<file path="config.mk">
export PLATFORM = asap7
export DESIGN_NAME = ilc_ctrl_flat
export DESIGN_NICKNAME = d
export VERILOG_FILES = /design/src/rtl/ilc_ctrl_if.sv /design/src/rtl/ilc_ctrl.sv /design/src/flat_wrapper.sv
export SDC_FILE = /design/constraint.sdc
export NUM_CORES = 1
export LEC_CHECK = 0
export ABC_AREA = 0
export ABC_CLOCK_PERIOD_IN_PS = 1800
export BUFFER_PORTS_ARGS = -buffer_cell BUFx2_ASAP7_75t_R
export CELL_PAD_IN_SITES_DETAIL_PLACEMENT = 1
export CELL_PAD_IN_SITES_GLOBAL_PLACEMENT = 1
export CORE_ASPECT_RATIO = 0.9
export CORE_MARGIN = 1
export CORE_UTILIZATION = 51
export CORNER = WC
export CTS_BUF_LIST = BUFx4_ASAP7_75t_R BUFx8_ASAP7_75t_R
export DETAILED_ROUTE_END_ITERATION = 6
export MAX_ROUTING_LAYER = M5
export PLACE_DENSITY_LB_ADDON = 0.1
export SLEW_MARGIN = 10
export SYNTH_ARGS = -nofsm -noshare
export SYNTH_HDL_FRONTEND = slang
export SYNTH_SLANG_ARGS = --single-unit
</file>
<file path="constraint.sdc">
# times in ps, capacitances in fF
create_clock -name i_clk -period 1800 [get_ports i_clk]
set_input_delay 270 -clock i_clk [delete_from_list [all_inputs] [get_ports i_clk]]
set_output_delay 270 -clock i_clk [all_outputs]
set_load 5 [all_outputs]
</file>
<file path="src/rtl/ilc_ctrl_if.sv">
// Handshake bundle between the interruption requester, the CSR-SIM save/restore
// hooks and ilc_ctrl.
interface ilc_ctrl_if;
    logic ti_req;
    logic ti_load;
    logic pr_done;
    logic ti_gnt;
    logic save;
    logic restore;

    modport master (
        output ti_req,
        output ti_load,
        output pr_done,
        input  ti_gnt,
        input  save,
        input  restore
    );

    modport slave (
        input  ti_req,
        input  ti_load,
        input  pr_done,
        output ti_gnt,
        output save,
        output restore
    );
endinterface

</file>
<file path="src/rtl/ilc_ctrl.sv">
// Task-interruption controller: freezes top_main via clk_en, then runs a
// save/restore handshake with the CSR-SIM hooks before resuming execution.
module ilc_ctrl #(
    parameter int SETTLE_CYCLES  = 2,
    parameter int TIMEOUT_CYCLES = 1024,
    parameter int CNT_W          = 32
) (
    input  logic             i_clk,
    input  logic             i_rst,
    ilc_ctrl_if.slave        ti,
    input  logic [CNT_W-1:0] breakpoint,
    input  logic             ap_start,
    input  logic             ap_done,
    output logic             clk_en,
    output logic [CNT_W-1:0] cyc_cnt,
    output logic             bp_hit,
    output logic             timeout_err
);

    localparam int SW = (SETTLE_CYCLES > 1) ? $clog2(SETTLE_CYCLES) : 1;
    localparam int TW = (TIMEOUT_CYCLES > 1) ? $clog2(TIMEOUT_CYCLES) : 1;
    localparam logic [SW-1:0] SETTLE_LAST = SW'(SETTLE_CYCLES - 1);
    localparam logic [TW-1:0] TMO_LAST    = TW'(TIMEOUT_CYCLES - 1);

    typedef enum logic [1:0] {
        ST_RUN,
        ST_HALT,
        ST_OP,
        ST_RESUME
    } state_t;

    state_t           state_q, state_d;
    logic             op_restore_q, op_restore_d;
    logic             src_bp_q, src_bp_d;
    logic [SW-1:0]    settle_cnt_q, settle_cnt_d;
    logic [TW-1:0]    timer_q, timer_d;
    logic [CNT_W-1:0] cyc_cnt_q, cyc_cnt_d;
    logic             bp_hit_q, bp_hit_d;
    logic             timeout_err_q, timeout_err_d;
    logic             bp_armed_q, bp_armed_d;
    logic [CNT_W-1:0] bp_prev_q, bp_prev_d;
    logic             req_low_q, req_low_d;
    logic             clk_en_q, clk_en_d;
    logic             ti_gnt_q, ti_gnt_d;
    logic             save_q, save_d;
    logic             restore_q, restore_d;

    logic ext_go;
    logic bp_go;

    // A held request only starts a sequence once it has been observed low.
    assign ext_go = ti.ti_req && req_low_q;
    assign bp_go  = bp_armed_q && (breakpoint != '1) && (cyc_cnt_q == breakpoint);

    always_comb begin
        state_d       = state_q;
        op_restore_d  = op_restore_q;
        src_bp_d      = src_bp_q;
        settle_cnt_d  = settle_cnt_q;
        timer_d       = timer_q;
        cyc_cnt_d     = cyc_cnt_q;
        bp_hit_d      = bp_hit_q;
        timeout_err_d = timeout_err_q;
        bp_armed_d    = bp_armed_q;
        bp_prev_d     = breakpoint;
        req_low_d     = req_low_q;

        if (!ti.ti_req) begin
            req_low_d = 1'b1;
        end

        case (state_q)
            ST_RUN: begin
                if (ext_go) begin
                    op_restore_d = ti.ti_load;
                    src_bp_d     = 1'b0;
                    req_low_d    = 1'b0;
                    settle_cnt_d = '0;
                    state_d      = ST_HALT;
                end else if (bp_go) begin
                    op_restore_d = 1'b0;
                    src_bp_d     = 1'b1;
                    bp_hit_d     = 1'b1;
                    bp_armed_d   = 1'b0;
                    settle_cnt_d = '0;
                    state_d      = ST_HALT;
                end
            end
            ST_HALT: begin
                if (!src_bp_q && !ti.ti_req) begin
                    state_d = ST_RUN;
                end else if (settle_cnt_q == SETTLE_LAST) begin
                    timer_d = '0;
                    state_d = ST_OP;
                end else begin
                    settle_cnt_d = settle_cnt_q + 1'b1;
                end
            end
            ST_OP: begin
                if (ti.pr_done) begin
                    state_d = ST_RESUME;
                end else if (timer_q == TMO_LAST) begin
                    timeout_err_d = 1'b1;
                    state_d       = ST_RESUME;
                end else begin
                    timer_d = timer_q + 1'b1;
                end
            end
            ST_RESUME: begin
                if (src_bp_q || !ti.ti_req) begin
                    state_d = ST_RUN;
                end
            end
            default: state_d = ST_RUN;
        endcase

        if (breakpoint != bp_prev_q) begin
            bp_armed_d = 1'b1;
        end

        // The edge that decides to freeze is not counted, so cyc_cnt holds the
        // value that caused the halt and a deferred breakpoint still matches.
        if (clk_en_q && ap_start && !ap_done && (state_d == ST_RUN) &&
            (cyc_cnt_q != '1)) begin
            cyc_cnt_d = cyc_cnt_q + 1'b1;
        end

        clk_en_d  = (state_d == ST_RUN);
        ti_gnt_d  = (state_d == ST_OP) || (state_d == ST_RESUME);
        save_d    = (state_d == ST_OP) && !op_restore_d;
        restore_d = (state_d == ST_OP) && op_restore_d;
    end

    always_ff @(posedge i_clk) begin
        if (i_rst) begin
            state_q       <= ST_RUN;
            op_restore_q  <= 1'b0;
            src_bp_q      <= 1'b0;
            settle_cnt_q  <= '0;
            timer_q       <= '0;
            cyc_cnt_q     <= '0;
            bp_hit_q      <= 1'b0;
            timeout_err_q <= 1'b0;
            bp_armed_q    <= 1'b1;
            bp_prev_q     <= breakpoint;
            req_low_q     <= 1'b1;
            clk_en_q      <= 1'b1;
            ti_gnt_q      <= 1'b0;
            save_q        <= 1'b0;
            restore_q     <= 1'b0;
        end else begin
            state_q       <= state_d;
            op_restore_q  <= op_restore_d;
            src_bp_q      <= src_bp_d;
            settle_cnt_q  <= settle_cnt_d;
            timer_q       <= timer_d;
            cyc_cnt_q     <= cyc_cnt_d;
            bp_hit_q      <= bp_hit_d;
            timeout_err_q <= timeout_err_d;
            bp_armed_q    <= bp_armed_d;
            bp_prev_q     <= bp_prev_d;
            req_low_q     <= req_low_d;
            clk_en_q      <= clk_en_d;
            ti_gnt_q      <= ti_gnt_d;
            save_q        <= save_d;
            restore_q     <= restore_d;
        end
    end

    assign clk_en      = clk_en_q;
    assign cyc_cnt     = cyc_cnt_q;
    assign bp_hit      = bp_hit_q;
    assign timeout_err = timeout_err_q;
    assign ti.ti_gnt   = ti_gnt_q;
    assign ti.save     = save_q;
    assign ti.restore  = restore_q;

endmodule

</file>
<file path="src/flat_wrapper.sv">
// flat-port wrapper written by rule: the top's interface ports become plain ports
module ilc_ctrl_flat 
#(
    parameter int SETTLE_CYCLES  = 2,
    parameter int TIMEOUT_CYCLES = 1024,
    parameter int CNT_W          = 32
)
  (i_clk, i_rst, breakpoint, ap_start, ap_done, clk_en, cyc_cnt, bp_hit, timeout_err, ti_ti_req, ti_ti_load, ti_pr_done, ti_ti_gnt, ti_save, ti_restore);
  ilc_ctrl_if ti_i ();
  input  logic i_clk;
  input  logic i_rst;
  input  logic [CNT_W-1:0] breakpoint;
  input  logic ap_start;
  input  logic ap_done;
  output logic clk_en;
  output logic [CNT_W-1:0] cyc_cnt;
  output logic bp_hit;
  output logic timeout_err;
  input wire logic [$bits(ti_i.ti_req)-1:0] ti_ti_req;
  input wire logic [$bits(ti_i.ti_load)-1:0] ti_ti_load;
  input wire logic [$bits(ti_i.pr_done)-1:0] ti_pr_done;
  output wire logic [$bits(ti_i.ti_gnt)-1:0] ti_ti_gnt;
  output wire logic [$bits(ti_i.save)-1:0] ti_save;
  output wire logic [$bits(ti_i.restore)-1:0] ti_restore;
  assign ti_i.ti_req = ti_ti_req;
  assign ti_i.ti_load = ti_ti_load;
  assign ti_i.pr_done = ti_pr_done;
  assign ti_ti_gnt = ti_i.ti_gnt;
  assign ti_save = ti_i.save;
  assign ti_restore = ti_i.restore;
  ilc_ctrl #(.SETTLE_CYCLES(SETTLE_CYCLES), .TIMEOUT_CYCLES(TIMEOUT_CYCLES), .CNT_W(CNT_W)) u_core (.i_clk(i_clk), .i_rst(i_rst), .ti(ti_i), .breakpoint(breakpoint), .ap_start(ap_start), .ap_done(ap_done), .clk_en(clk_en), .cyc_cnt(cyc_cnt), .bp_hit(bp_hit), .timeout_err(timeout_err));
endmodule
</file>
# Yosys cells after proc, flatten, opt, wreduce, memory -nomap -nowiden
# Cells that the tools add are included.
dict set report op_classes {
  div_mod_pow 0
  bitwise 2
  order_cmp 0
  n_addsub 3
  shift 0
  mul 0
  reduce_logical 27
  eq_ne 15
  n_mux 26
}
# op count
set ops {}
lappend ops {{$ne A32 B32 Y1 const B} 2}
lappend ops {{$mux W10} 4}
lappend ops {{$add A32 B1 Y32 const B} 1}
lappend ops {{$eq A32 B32 Y1} 1}
lappend ops {{$ne A32 B32 Y1} 1}
lappend ops {{$pmux W10 S2} 1}
lappend ops {{$mux W2} 7}
lappend ops {{$mux W1} 12}
lappend ops {{$add A10 B1 Y10 const B} 1}
lappend ops {{$eq A10 B10 Y1 const B} 1}
lappend ops {{$logic_and A1 B1 Y1} 10}
lappend ops {{$reduce_and A3 Y1} 3}
lappend ops {{$eq A2 B2 Y1 const B} 4}
lappend ops {{$pmux W2 S4} 1}
lappend ops {{$ne A2 B2 Y1 const B} 3}
lappend ops {{$reduce_bool A2 Y1} 3}
lappend ops {{$reduce_and A5 Y1} 1}
lappend ops {{$logic_not A1 Y1} 4}
lappend ops {{$logic_not A2 Y1} 2}
lappend ops {{$ne A3 B1 Y1 const B} 1}
lappend ops {{$eq A2 B1 Y1 const B} 1}
lappend ops {{$logic_or A1 B1 Y1} 2}
lappend ops {{$ne A2 B1 Y1 const B} 1}
lappend ops {{$not A1 Y1} 2}
lappend ops {{4 further kinds} 4}
dict set report totals {
  memories 0
  latch_bits 0
  rom_bits 0
  input_bits 39
  out_inout_bits 38
  elab_cells 88
  register_bits 87
  ram_bits 0
}

# Logic depth before layout (Yosys ltp)
# Gate-level depths: netlist of the first run.
dict set report depth {
  depth_word 9
  mapped_depth 12
  ltp_nobuf 7
}

# Worst setup path before layout of the first run
# Ideal clock, no wire load.
dict set report synth_timing {
  kind {in2reg}
  startpoint {in breakpoint[4]}
  endpoint {reg u_core.cyc_cnt_q[14], in the netlist u_core.cyc_cnt[14]}
  n_path_buf 3
  setup_ps 29.9
  arrival_ps 692.7
  required_ps 1770.1
  path_slack_ps 1077.4
  stages 10
  cell_sequence {XNOR2x2 OR4x1 OR4x1 OR4x1 BUFx2 AND3x1 BUFx6f BUFx4f AO21x1 AOI21x1}
}
dict set report synth_via {
  elab_chain_len 9
  word_cells_on_any_way 10
  classes_between {eq/ne: 2; mux: 3; reduce/logical: 5}
}
# element line_no
set synth_lines {}
lappend synth_lines {{start: declaration} flat_wrapper.sv:12} ;# input logic [CNT_W-1:0] breakpoint;
lappend synth_lines {{$ne A32 B32 Y1} ilc_ctrl.sv:53} ;# assign bp_go = bp_armed_q && (breakpoint != '1) && (cyc_cnt_q == breakpoint);
lappend synth_lines {{$logic_and A1 B1 Y1} ilc_ctrl.sv:53}
lappend synth_lines {{$logic_and A1 B1 Y1 (*)} ilc_ctrl.sv:53}
lappend synth_lines {{$mux W2 (*)} ilc_ctrl.sv:80} ;# end else if (bp_go) begin
lappend synth_lines {{$mux W2 (*)} ilc_ctrl.sv:74} ;# if (ext_go) begin
lappend synth_lines {{$pmux W2 S4 (*)} ilc_ctrl.sv:72} ;# case (state_q)
lappend synth_lines {{$logic_not A2 Y1 (*)} ilc_ctrl.sv:123} ;# if (clk_en_q && ap_start && !ap_done && (state_d == ST_RUN) &&
lappend synth_lines {{$logic_and A1 B1 Y1 (*) (2 in a row)} ilc_ctrl.sv:123}
lappend synth_lines {{end signal: assignment} ilc_ctrl.sv:157} ;# cyc_cnt_q <= cyc_cnt_d;
lappend synth_lines {{end: declaration} ilc_ctrl.sv:37} ;# logic [CNT_W-1:0] cyc_cnt_q, cyc_cnt_d;
# Every way passes the cells marked *; elsewhere a longest branch is shown, timed or not.
# A chain may end at the register's enable or synchronous reset.

# Final worst setup path of the first run
dict set report layout_timing {
  startpoint {in breakpoint[27]}
  endpoint {reg u_core.cyc_cnt_q[12], in the netlist u_core.cyc_cnt[12]}
}
# The elaborated chain is that of the path after synthesis.

==> run_results.csv, run 1 <==
group,metric,value,unit
critical_path,r2r-start,"u_core.cyc_cnt[1]",
pwr,switching_power,0.0000211,W
sta,tns,0,ps
pwr,switching_share,0.256,
min_path,holdPathStages,1,
synth,ys_seq_area_frac,0.380,
placement,gp_congestion,0.657,
placement,hpwl,1.21,mm
grt,grt_pass1_wl,2.38,mm
cells_and_area,multiInputGateArea,35.7,sq um
routing,wl,1.55,mm
synth,yosys_register_bits,86,
cells_and_area,final_cell_mix,"DFFHQNx1 (86), BUFx2 (79), INVx1 (61)",
cells_and_area,fillers,912,
floorplan,core,126,sq um
clock_network,cts.clk_slew.worst_paths,36,ps
cells_and_area,seq_area,25.1,sq um
synth,ys_warn_count,1,
pwr,vdd_drop_max,420,uV
routing,drc,0,
floorplan,start_util,0.525,
clock_network,clk_path_buf_depth,2,
sta,hold_violations,0,
critical_path,crit_fanout,28,
clock_network,htree_levels,3,
grt,grt_usage,0.140,
pwr,p_seq_frac,0.554,
sta,layout_min_cycle_time,745,ps
clock_network,post-cts-setup-buffer-count,0,
cells_and_area,layout_commonest_cell,"DFFHQNx1",
synth,syn-instance-count,492,
min_path,hp-class,"reg2reg",
critical_path,crit_required,1872,ps
pwr,p_int,0.0000606,W
synth,synth_nets,531,
floorplan,chipWidth,14.0,um
pwr,clockPowerShare,0.309,
floorplan,die_area,179,sq um
pwr,comb_power_share,0.137,
synth,yosys.cell_types.count,35,
cells_and_area,finalNetCount,590,
clock_network,post_cts_resize_count,0,
placement,portBuffers,76,
clock_network,cts-root-buf,"BUFx4",
pwr,leakagePower,850,nW
clock_network,clock_sinks,86,
clock_network,insertion_delay,97,ps
sta,max_freq,1340,MHz
floorplan,io_pins,77,
critical_path,cp_top_family,"simple AND/OR/NAND/NOR gates",
cells_and_area,drive_gt1_frac,0.344,
cells_and_area,diodes,0,
routing,dr.pass1.iters,3,
sta,rsz0062_at_grt,"no",
pwr,p_per_area,1130,mW/mm^2
critical_path,worstPathArrival,817,ps
grt,grt_pass1_vias,4600,
clock_network,holdBufCountCts,0,
synth,ys_async_sr_fraction,0,
routing,vias,4770,
grt,grt_max_degree,29,
sta,fin_worst_skew,6.74,ps
routing,initialDrtViolationCount,116,
routing,viasPerCell,7.52,
critical_path,slowest_stage,"OR4x1",
critical_path,timing.critical_path.buf_inv,2,
floorplan,num_rows,39,
sta,slew_viol_final,0,
critical_path,critPathLaunch,"breakpoint[27]",
routing,post_drt_wl_per_cell,2.45,um
routing,ant_nets,0,
min_path,worst_hold_startpoint,"u_core.bp_hit",
run,cap_violations,0,
synth,syn-cell-area,66.0,sq um
sta,holdWs,80.4,ps
critical_path,crit_chain,"BUFx2, XNOR2x2, OR4x1, OR4x1, OR4x1, AND3x1, BUFx2, NAND2x1, AND3x1",
critical_path,critical_path_class,"in2reg",
synth,synth.avg_cell_area,0.134,sq um
sta,setup_slack,1055,ps
cells_and_area,area_growth,10.6,%
critical_path,ff2ff_path_depth,8,
sta,setup_viol,0,
critical_path,end_kind,"flip-flop",
clock_network,cts_buffers,9,
grt,gr-total-overflow,0,
synth,ys.flop_type,"DFFHQNx1",
sta,worstMarginPinSlew,213,ps
clock_network,cts_tree,"done",
cells_and_area,final_core_util,0.581,
floorplan,die_h,12.8,um
sta,final.period_utilization,0.414,
critical_path,cpPeakStageDelay,99,ps
sta,slew_headroom,0.335,
placement,pre_cts_slack,963,ps
critical_path,cpMostUsedCell,"OR4x1",
critical_path,start_kind,"input port",
run_status,status,"complete, no violations",
critical_path,path_depth,9,
## cell usage after synthesis (6+ instances only)
cell type,n,area (sq um)
BUFx2,22,1.60
AOI211x1,7,1.22
OR2x2,9,0.787
OA21x2,14,1.43
INVx1,61,2.67
OR5x1,15,1.75
AND4x1,15,1.53
NOR2x1,23,2.01
AOI21x1,9,1.05
DFFHQNx1,86,25.1
AO32x1,7,0.816
OR3x1,24,2.10
XNOR2x2,42,6.74
NAND2x1,14,1.22
OR4x1,25,2.55
XOR2x2,13,2.08
OA211x2,6,0.700
AND3x1,25,2.19
AND2x2,9,0.787
AO21x1,31,2.71
## layout make-up
cell class,count,share of cell area
clock inverter,4,0.00359
tap,78,0.0312
inverter,61,0.0365
timing repair buffer,79,0.0789
sequential,86,0.344
clock buffer,12,0.0178
multi-input combinational,314,0.489
## per-stage QoR
stage,cells,area (sq um),power [W]
2_1_floorplan,492,66.0,0.0000557
3_3_place_gp,618,71.4,0.0000586
3_5_place_dp,618,71.4,0.0000587
4_1_cts,634,73.0,0.0000828
5_1_grt,634,73.0,0.0000846
6_report,634,73.0,0.0000826
## cell families (layout without fill, tap and decap cells)
group | after synthesis | after routing | share of synthesized area
simple gates | 170 | 170 | 0.252
xor+xnor | 55 | 55 | 0.134
buf+inv | 92 | 156 | 0.0797
compound gates | 89 | 89 | 0.155
flops | 86 | 86 | 0.380
## power by group through the flow
stage                logic (W)  clock network, W  registers, W
floorplan           0.00000842                 0     0.0000473
global placement     0.0000111                 0     0.0000475
detailed placement   0.0000112                 0     0.0000475
CTS                  0.0000113         0.0000258     0.0000458
global route         0.0000118         0.0000271     0.0000458
finish               0.0000113         0.0000256     0.0000458
## final timing paths
kind,slack [ps],to
max reg2reg,1108,u_core.cyc_cnt[12]
max,1055,u_core.cyc_cnt[12]
min reg2reg,80,u_core.bp_hit
min,80,u_core.bp_hit
## worst register-to-register path, delay by kind of cell, from the launching register on
family	cells	stage delay [ps]
AO/OA/AOI/OAI	1	54
flip-flops	1	123
AND/OR/NAND/NOR	6	414
buffers and inverters	1	79
## routing by layer
layer / routed length, um / vias up / GRT usage
M1: - / 1833 / -
M3: 721 / 215 / 0.206
M4: 118 / 59 / 0.0372
M7: 0 / - / -
M6: 0 / 0 / -
M5: 51 / 0 / 0.0266
M2: 661 / 2663 / 0.253
Power figures use the tool's default switching activity.
==> inputs of run 2 (changes only) <==
ABC_CLOCK_PERIOD_IN_PS = 760   (was 1800)
CORE_UTILIZATION = 47   (was 51)
clock period = 760 ps   (was 1800 ps; I/O delays follow)
==> run 2 against run 1 <==
Clock power up 110%. Via count rose by 0.25%. Register-to-register slack got worse by 1000 ps. Clock-buffer cell count is 3 lower. Setup slack lost 960 ps. Hold slack worse by 54 ps. Sequential share of layout area hardly changed. First-iteration DRC count shrank 6.0%. Critical path type is now reg2reg. Largest power group unchanged.
==> run_results.csv, run 2 (synthesis results as in run 1) <==
group,metric,value,unit
clock_network,post_cts_resize_count,0,
clock_network,insertion_delay,95,ps
pwr,p_per_area,2560,mW/mm^2
critical_path,end_kind,"flip-flop",
critical_path,reg2reg_to,"u_core.cyc_cnt[12]",
placement,portBuffers,76,
critical_path,crit_chain,"OR5x1, OR4x1, OR5x1, OA211x2, AND3x1, BUFx3, NAND2x1, AND3x1",
floorplan,start_util,0.480,
placement,hpwl,1.20,mm
cells_and_area,finalNetCount,593,
routing,drc,0,
critical_path,slowest_stage,"DFFHQNx1",
critical_path,critPathLaunch,"u_core.timer_q[0]",
clock_network,htree_levels,3,
floorplan,chipWidth,14.5,um
critical_path,critical_path_class,"reg2reg",
cells_and_area,drive_gt1_frac,0.345,
floorplan,num_rows,41,
routing,vias,4782,
critical_path,r2r-start,"u_core.timer_q[0]",
clock_network,cts.clk_slew.worst_paths,40,ps
clock_network,cts_buffers,9,
cells_and_area,final_cell_mix,"DFFHQNx1 (86), BUFx2 (81), INVx1 (61)",
routing,dr_wl_m4,117,um
placement,gp_congestion,0.637,
floorplan,die_area,192,sq um
sta,fin_worst_skew,7.39,ps
critical_path,ff2ff_path_depth,8,
sta,slew_viol_final,0,
critical_path,reg2reg_slack,98,ps
clock_network,post-cts-setup-buffer-count,0,
cells_and_area,area_growth,10.7,%
sta,rsz0062_at_grt,"no",
routing,ant_nets,0,
cells_and_area,diodes,0,
cells_and_area,final_cell_area,73.0,sq um
grt,grt_usage,0.126,
critical_path,worstPathArrival,735,ps
routing,wl_m2,665,um
routing,viasPerCell,7.48,
critical_path,crit_required,833,ps
critical_path,endpoint,"u_core.cyc_cnt[12]",
routing,post_drt_wl_per_cell,2.40,um
critical_path,crit_fanout,28,
routing,initialDrtViolationCount,109,
floorplan,core,137,sq um
sta,worstMarginPinSlew,236,ps
clock_network,clock_sinks,86,
floorplan,io_pins,77,
cells_and_area,layout_commonest_cell,"DFFHQNx1",
placement,place_area,71.8,sq um
sta,tns,0,ps
clock_network,cts_tree,"done",
clock_network,holdBufCountCts,0,
grt,grt_pass1_vias,4622,
clock_network,clk_path_buf_depth,2,
routing,dr.pass1.iters,3,
sta,final.period_utilization,0.871,
min_path,holdPathStages,1,
critical_path,cpPeakStageDelay,103,ps
sta,slew_headroom,0.264,
clock_network,cts-root-buf,"BUFx4",
sta,hold_violations,0,
floorplan,die_h,13.2,um
min_path,hp-class,"in2reg",
grt,grt_pass1_wl,2.35,mm
grt,gr-total-overflow,0,
routing,wl,1.53,mm
sta,setup_viol,0,
grt,grt_max_degree,29,
routing,m3WireLength,704,um
cells_and_area,fillers,954,
run_status,status,"complete, no violations",
critical_path,start_kind,"flip-flop",
routing,top_layer_used,"M5",
run,cap_violations,0,
pwr,leakagePower,850,nW
sta,max_freq,1510,MHz
pwr,vdd_drop_max,1280,uV
sta,layout_min_cycle_time,662,ps
-- run 2: cell types whose count changed in the layout (fill, tap and decap cells not counted), sizes merged --
cell and change:
INV +1
-- run 2: worst min path at each step --
stage / start / end / slack (ps)
3_3_place_gp: u_core.bp_hit / u_core.bp_hit / 79
4_1_cts: breakpoint[18] / u_core.bp_prev_q[18] / 25
3_5_place_dp: u_core.bp_hit / u_core.bp_hit / 82
6_report: breakpoint[18] / u_core.bp_prev_q[18] / 26
5_1_grt: breakpoint[18] / u_core.bp_prev_q[18] / 19
2_1_floorplan: u_core.bp_hit / u_core.bp_hit / 76
-- run 2: layout make-up --
type | count | area [sq um] | area share
Multi-Input combinational cell | 314 | 35.7 | 0.488
Sequential cell | 86 | 25.1 | 0.343
Timing Repair Buffer | 82 | 5.99 | 0.0820
Inverter | 61 | 2.67 | 0.0365
Tap cell | 82 | 2.39 | 0.0327
Clock buffer | 9 | 0.919 | 0.0126
Clock inverter | 5 | 0.335 | 0.00459
-- run 2: through the flow --
step	util	hold WS (ps)	instances	power, W	setup slack [ps]
floorplan	-	76.4	492	0.000131	156
global placement	0.522	79.4	625	0.000138	105
detailed placement	0.522	82.1	625	0.000138	96.8
CTS	0.531	24.7	639	0.000188	103
global route	0.531	19.1	639	0.000192	80.4
finish	0.531	26.5	639	0.000187	97.8
-- run 2: worst max-delay path, delay by kind of cell (launching register included) --
family                 cells  cell delay [ps]
buffers and inverters      1               61
AO/OA/AOI/OAI              1               85
AND/OR/NAND/NOR            6              382
flip-flops                 1              103
-- run 2: report_power, final --
| part | internal [W] | switching [W] |
|---|---|---|
| logic | 0.0000126 | 0.0000129 |
| clock network | 0.0000185 | 0.0000348 |
| registers | 0.000106 | 0.00000170 |
-- run 2: layer usage --
layer / vias to the layer above / track usage
M6: 0 / -
M3: 263 / 0.183
M4: 53 / 0.0303
M1: 1837 / -
M5: 0 / 0.0219
M7: - / -
M2: 2629 / 0.239
==> inputs of run 3 (changes only) <==
CORE_UTILIZATION = 46   (was 47)
CTS_BUF_LIST = BUFx16f_ASAP7_75t_R   (was BUFx4_ASAP7_75t_R BUFx8_ASAP7_75t_R)
==> run 3 against run 2 <==
Via count decreased by 0.50%. Critical path depth decreased by 1. Sequential share of layout area decreased by 0.84 points. Wire length increased by 0.39%. Clock power increased by 100%. Utilization increased by 0.62 points. Cell count decreased by 0.31%. Sequential power about the same. Combinational power about the same. Critical path type unchanged. Critical endpoint is now u_core.cyc_cnt[17]. Largest power group unchanged.
==> run_results.csv, run 3 (synthesis results as in run 1) <==
group,metric,value,unit
run_status,status,"complete, no violations",
routing,viasPerCell,7.47,
critical_path,cpPeakStageDelay,97,ps
clock_network,clk_path_buf_depth,2,
critical_path,critical_path_class,"reg2reg",
critical_path,crit_fanout,25,
critical_path,reg2reg_slack,105,ps
sta,max_freq,1530,MHz
clock_network,cts_tree,"done",
cells_and_area,final_cell_mix,"DFFHQNx1 (86), BUFx2 (79), INVx1 (61)",
floorplan,num_rows,41,
placement,hpwl,1.18,mm
floorplan,die_area,195,sq um
routing,initialDrtViolationCount,120,
min_path,worst_hold_startpoint,"breakpoint[25]",
cells_and_area,layout_commonest_cell,"DFFHQNx1",
routing,vias,4758,
routing,ant_nets,0,
critical_path,start_kind,"flip-flop",
clock_network,insertion_delay,66,ps
pwr,p_per_area,3250,mW/mm^2
clock_network,cts.clk_slew.worst_paths,16,ps
placement,pre_cts_slack,96.4,ps
clock_network,holdBufCountCts,0,
critical_path,end_kind,"flip-flop",
clock_network,post-cts-setup-buffer-count,0,
pwr,leakagePower,896,nW
clock_network,htree_levels,3,
sta,setup_viol,0,
sta,tns,0,ps
cells_and_area,diodes,0,
sta,final.period_utilization,0.862,
routing,dr.pass1.iters,2,
sta,slew_headroom,0.262,
pwr,vdd_drop_max,1470,uV
sta,worstMarginPinSlew,236,ps
critical_path,timing.critical_path.buf_inv,0,
clock_network,cts-root-buf,"BUFx16f",
floorplan,chipWidth,14.6,um
floorplan,die_h,13.4,um
cells_and_area,fillers,956,
routing,drc,0,
sta,layout_min_cycle_time,655,ps
grt,grt_max_degree,29,
min_path,hp-class,"in2reg",
routing,wl,1.54,mm
floorplan,start_util,0.474,
grt,grt_pass1_vias,4441,
run,cap_violations,0,
critical_path,critPathLaunch,"u_core.timer_q[0]",
clock_network,clock_sinks,86,
cells_and_area,drive_gt1_frac,0.342,
clock_network,post_cts_resize_count,0,
grt,gr-total-overflow,0,
sta,setup_slack,105,ps
routing,post_drt_wl_per_cell,2.42,um
sta,holdWs,61.8,ps
placement,portBuffers,76,
sta,hold_violations,0,
grt,grt_pass1_wl,2.35,mm
sta,fin_worst_skew,4.32,ps
sta,rsz0062_at_grt,"no",
critical_path,r2r-start,"u_core.timer_q[0]",
cells_and_area,finalNetCount,591,
floorplan,core,139,sq um
floorplan,io_pins,77,
sta,slew_viol_final,0,
critical_path,cp_top_family,"simple AND/OR/NAND/NOR gates",
grt,grt_usage,0.126,
critical_path,crit_required,805,ps
cells_and_area,final_cells,637,
placement,gp_congestion,0.638,
cells_and_area,area_growth,13.4,%
placement,dp_cells,623,
critical_path,crit_chain,"OR5x1, OR4x1, OR5x1, OA211x2, NAND3x2, OR4x1, AND3x1",
critical_path,slowest_stage,"DFFHQNx1",
clock_network,cts_buffers,9,
critical_path,worstPathArrival,700,ps
## run 3: worst paths after layout
check / depth (start not counted) / end
setup / recovery: 7 / u_core.cyc_cnt[17]
hold / removal: 1 / u_core.bp_prev_q[25]
setup reg to reg: 7 / u_core.cyc_cnt[17]
hold reg to reg: 1 / u_core.bp_hit
## run 3: worst register-to-register path: cells and delay by family (launching register included)
family | cells | stage delay (ps)
AND/OR/NAND/NOR | 6 | 452
AO/OA/AOI/OAI | 1 | 84
flip-flops | 1 | 97
## run 3: where the power goes
part / internal (W) / total, W / switching, W
clock: 0.0000652 / 0.000107 / 0.0000422
combinational: 0.0000126 / 0.0000260 / 0.0000129
sequential: 0.000108 / 0.000110 / 0.00000172
total: 0.000185 / 0.000243 / 0.0000567
## run 3: stage by stage
step	total power, W	utilization	instance area (sq um)
3_5_place_dp	0.000138	0.514	71.6
3_3_place_gp	0.000138	0.514	71.6
5_1_grt	0.000248	0.538	74.9
6_report	0.000243	0.538	74.9
4_1_cts	0.000244	0.538	74.9
2_1_floorplan	0.000131	-	66.0
## run 3: final cells by class
| type | instances | area [sq um] | share of cell area |
|---|---|---|---|
| well taps | 82 | 2.39 | 0.0319 |
| repair buffers | 80 | 5.85 | 0.0781 |
| clock buffers | 9 | 2.89 | 0.0386 |
| inverters | 61 | 2.67 | 0.0356 |
| clock inverters | 5 | 0.335 | 0.00448 |
| multi-input cells | 314 | 35.7 | 0.476 |
| flip-flops and latches | 86 | 25.1 | 0.335 |
## run 3: routing by layer
metal  GRT usage  share of wire  vias up  wire length (um)
M3         0.176           0.45      243               685
M1             -              -     1833                 -
M4        0.0346          0.076       54               117
M7             -              0        -                 0
M2         0.238           0.44     2628               679
M5        0.0266          0.036        0                56
M6             -              0        0                 0
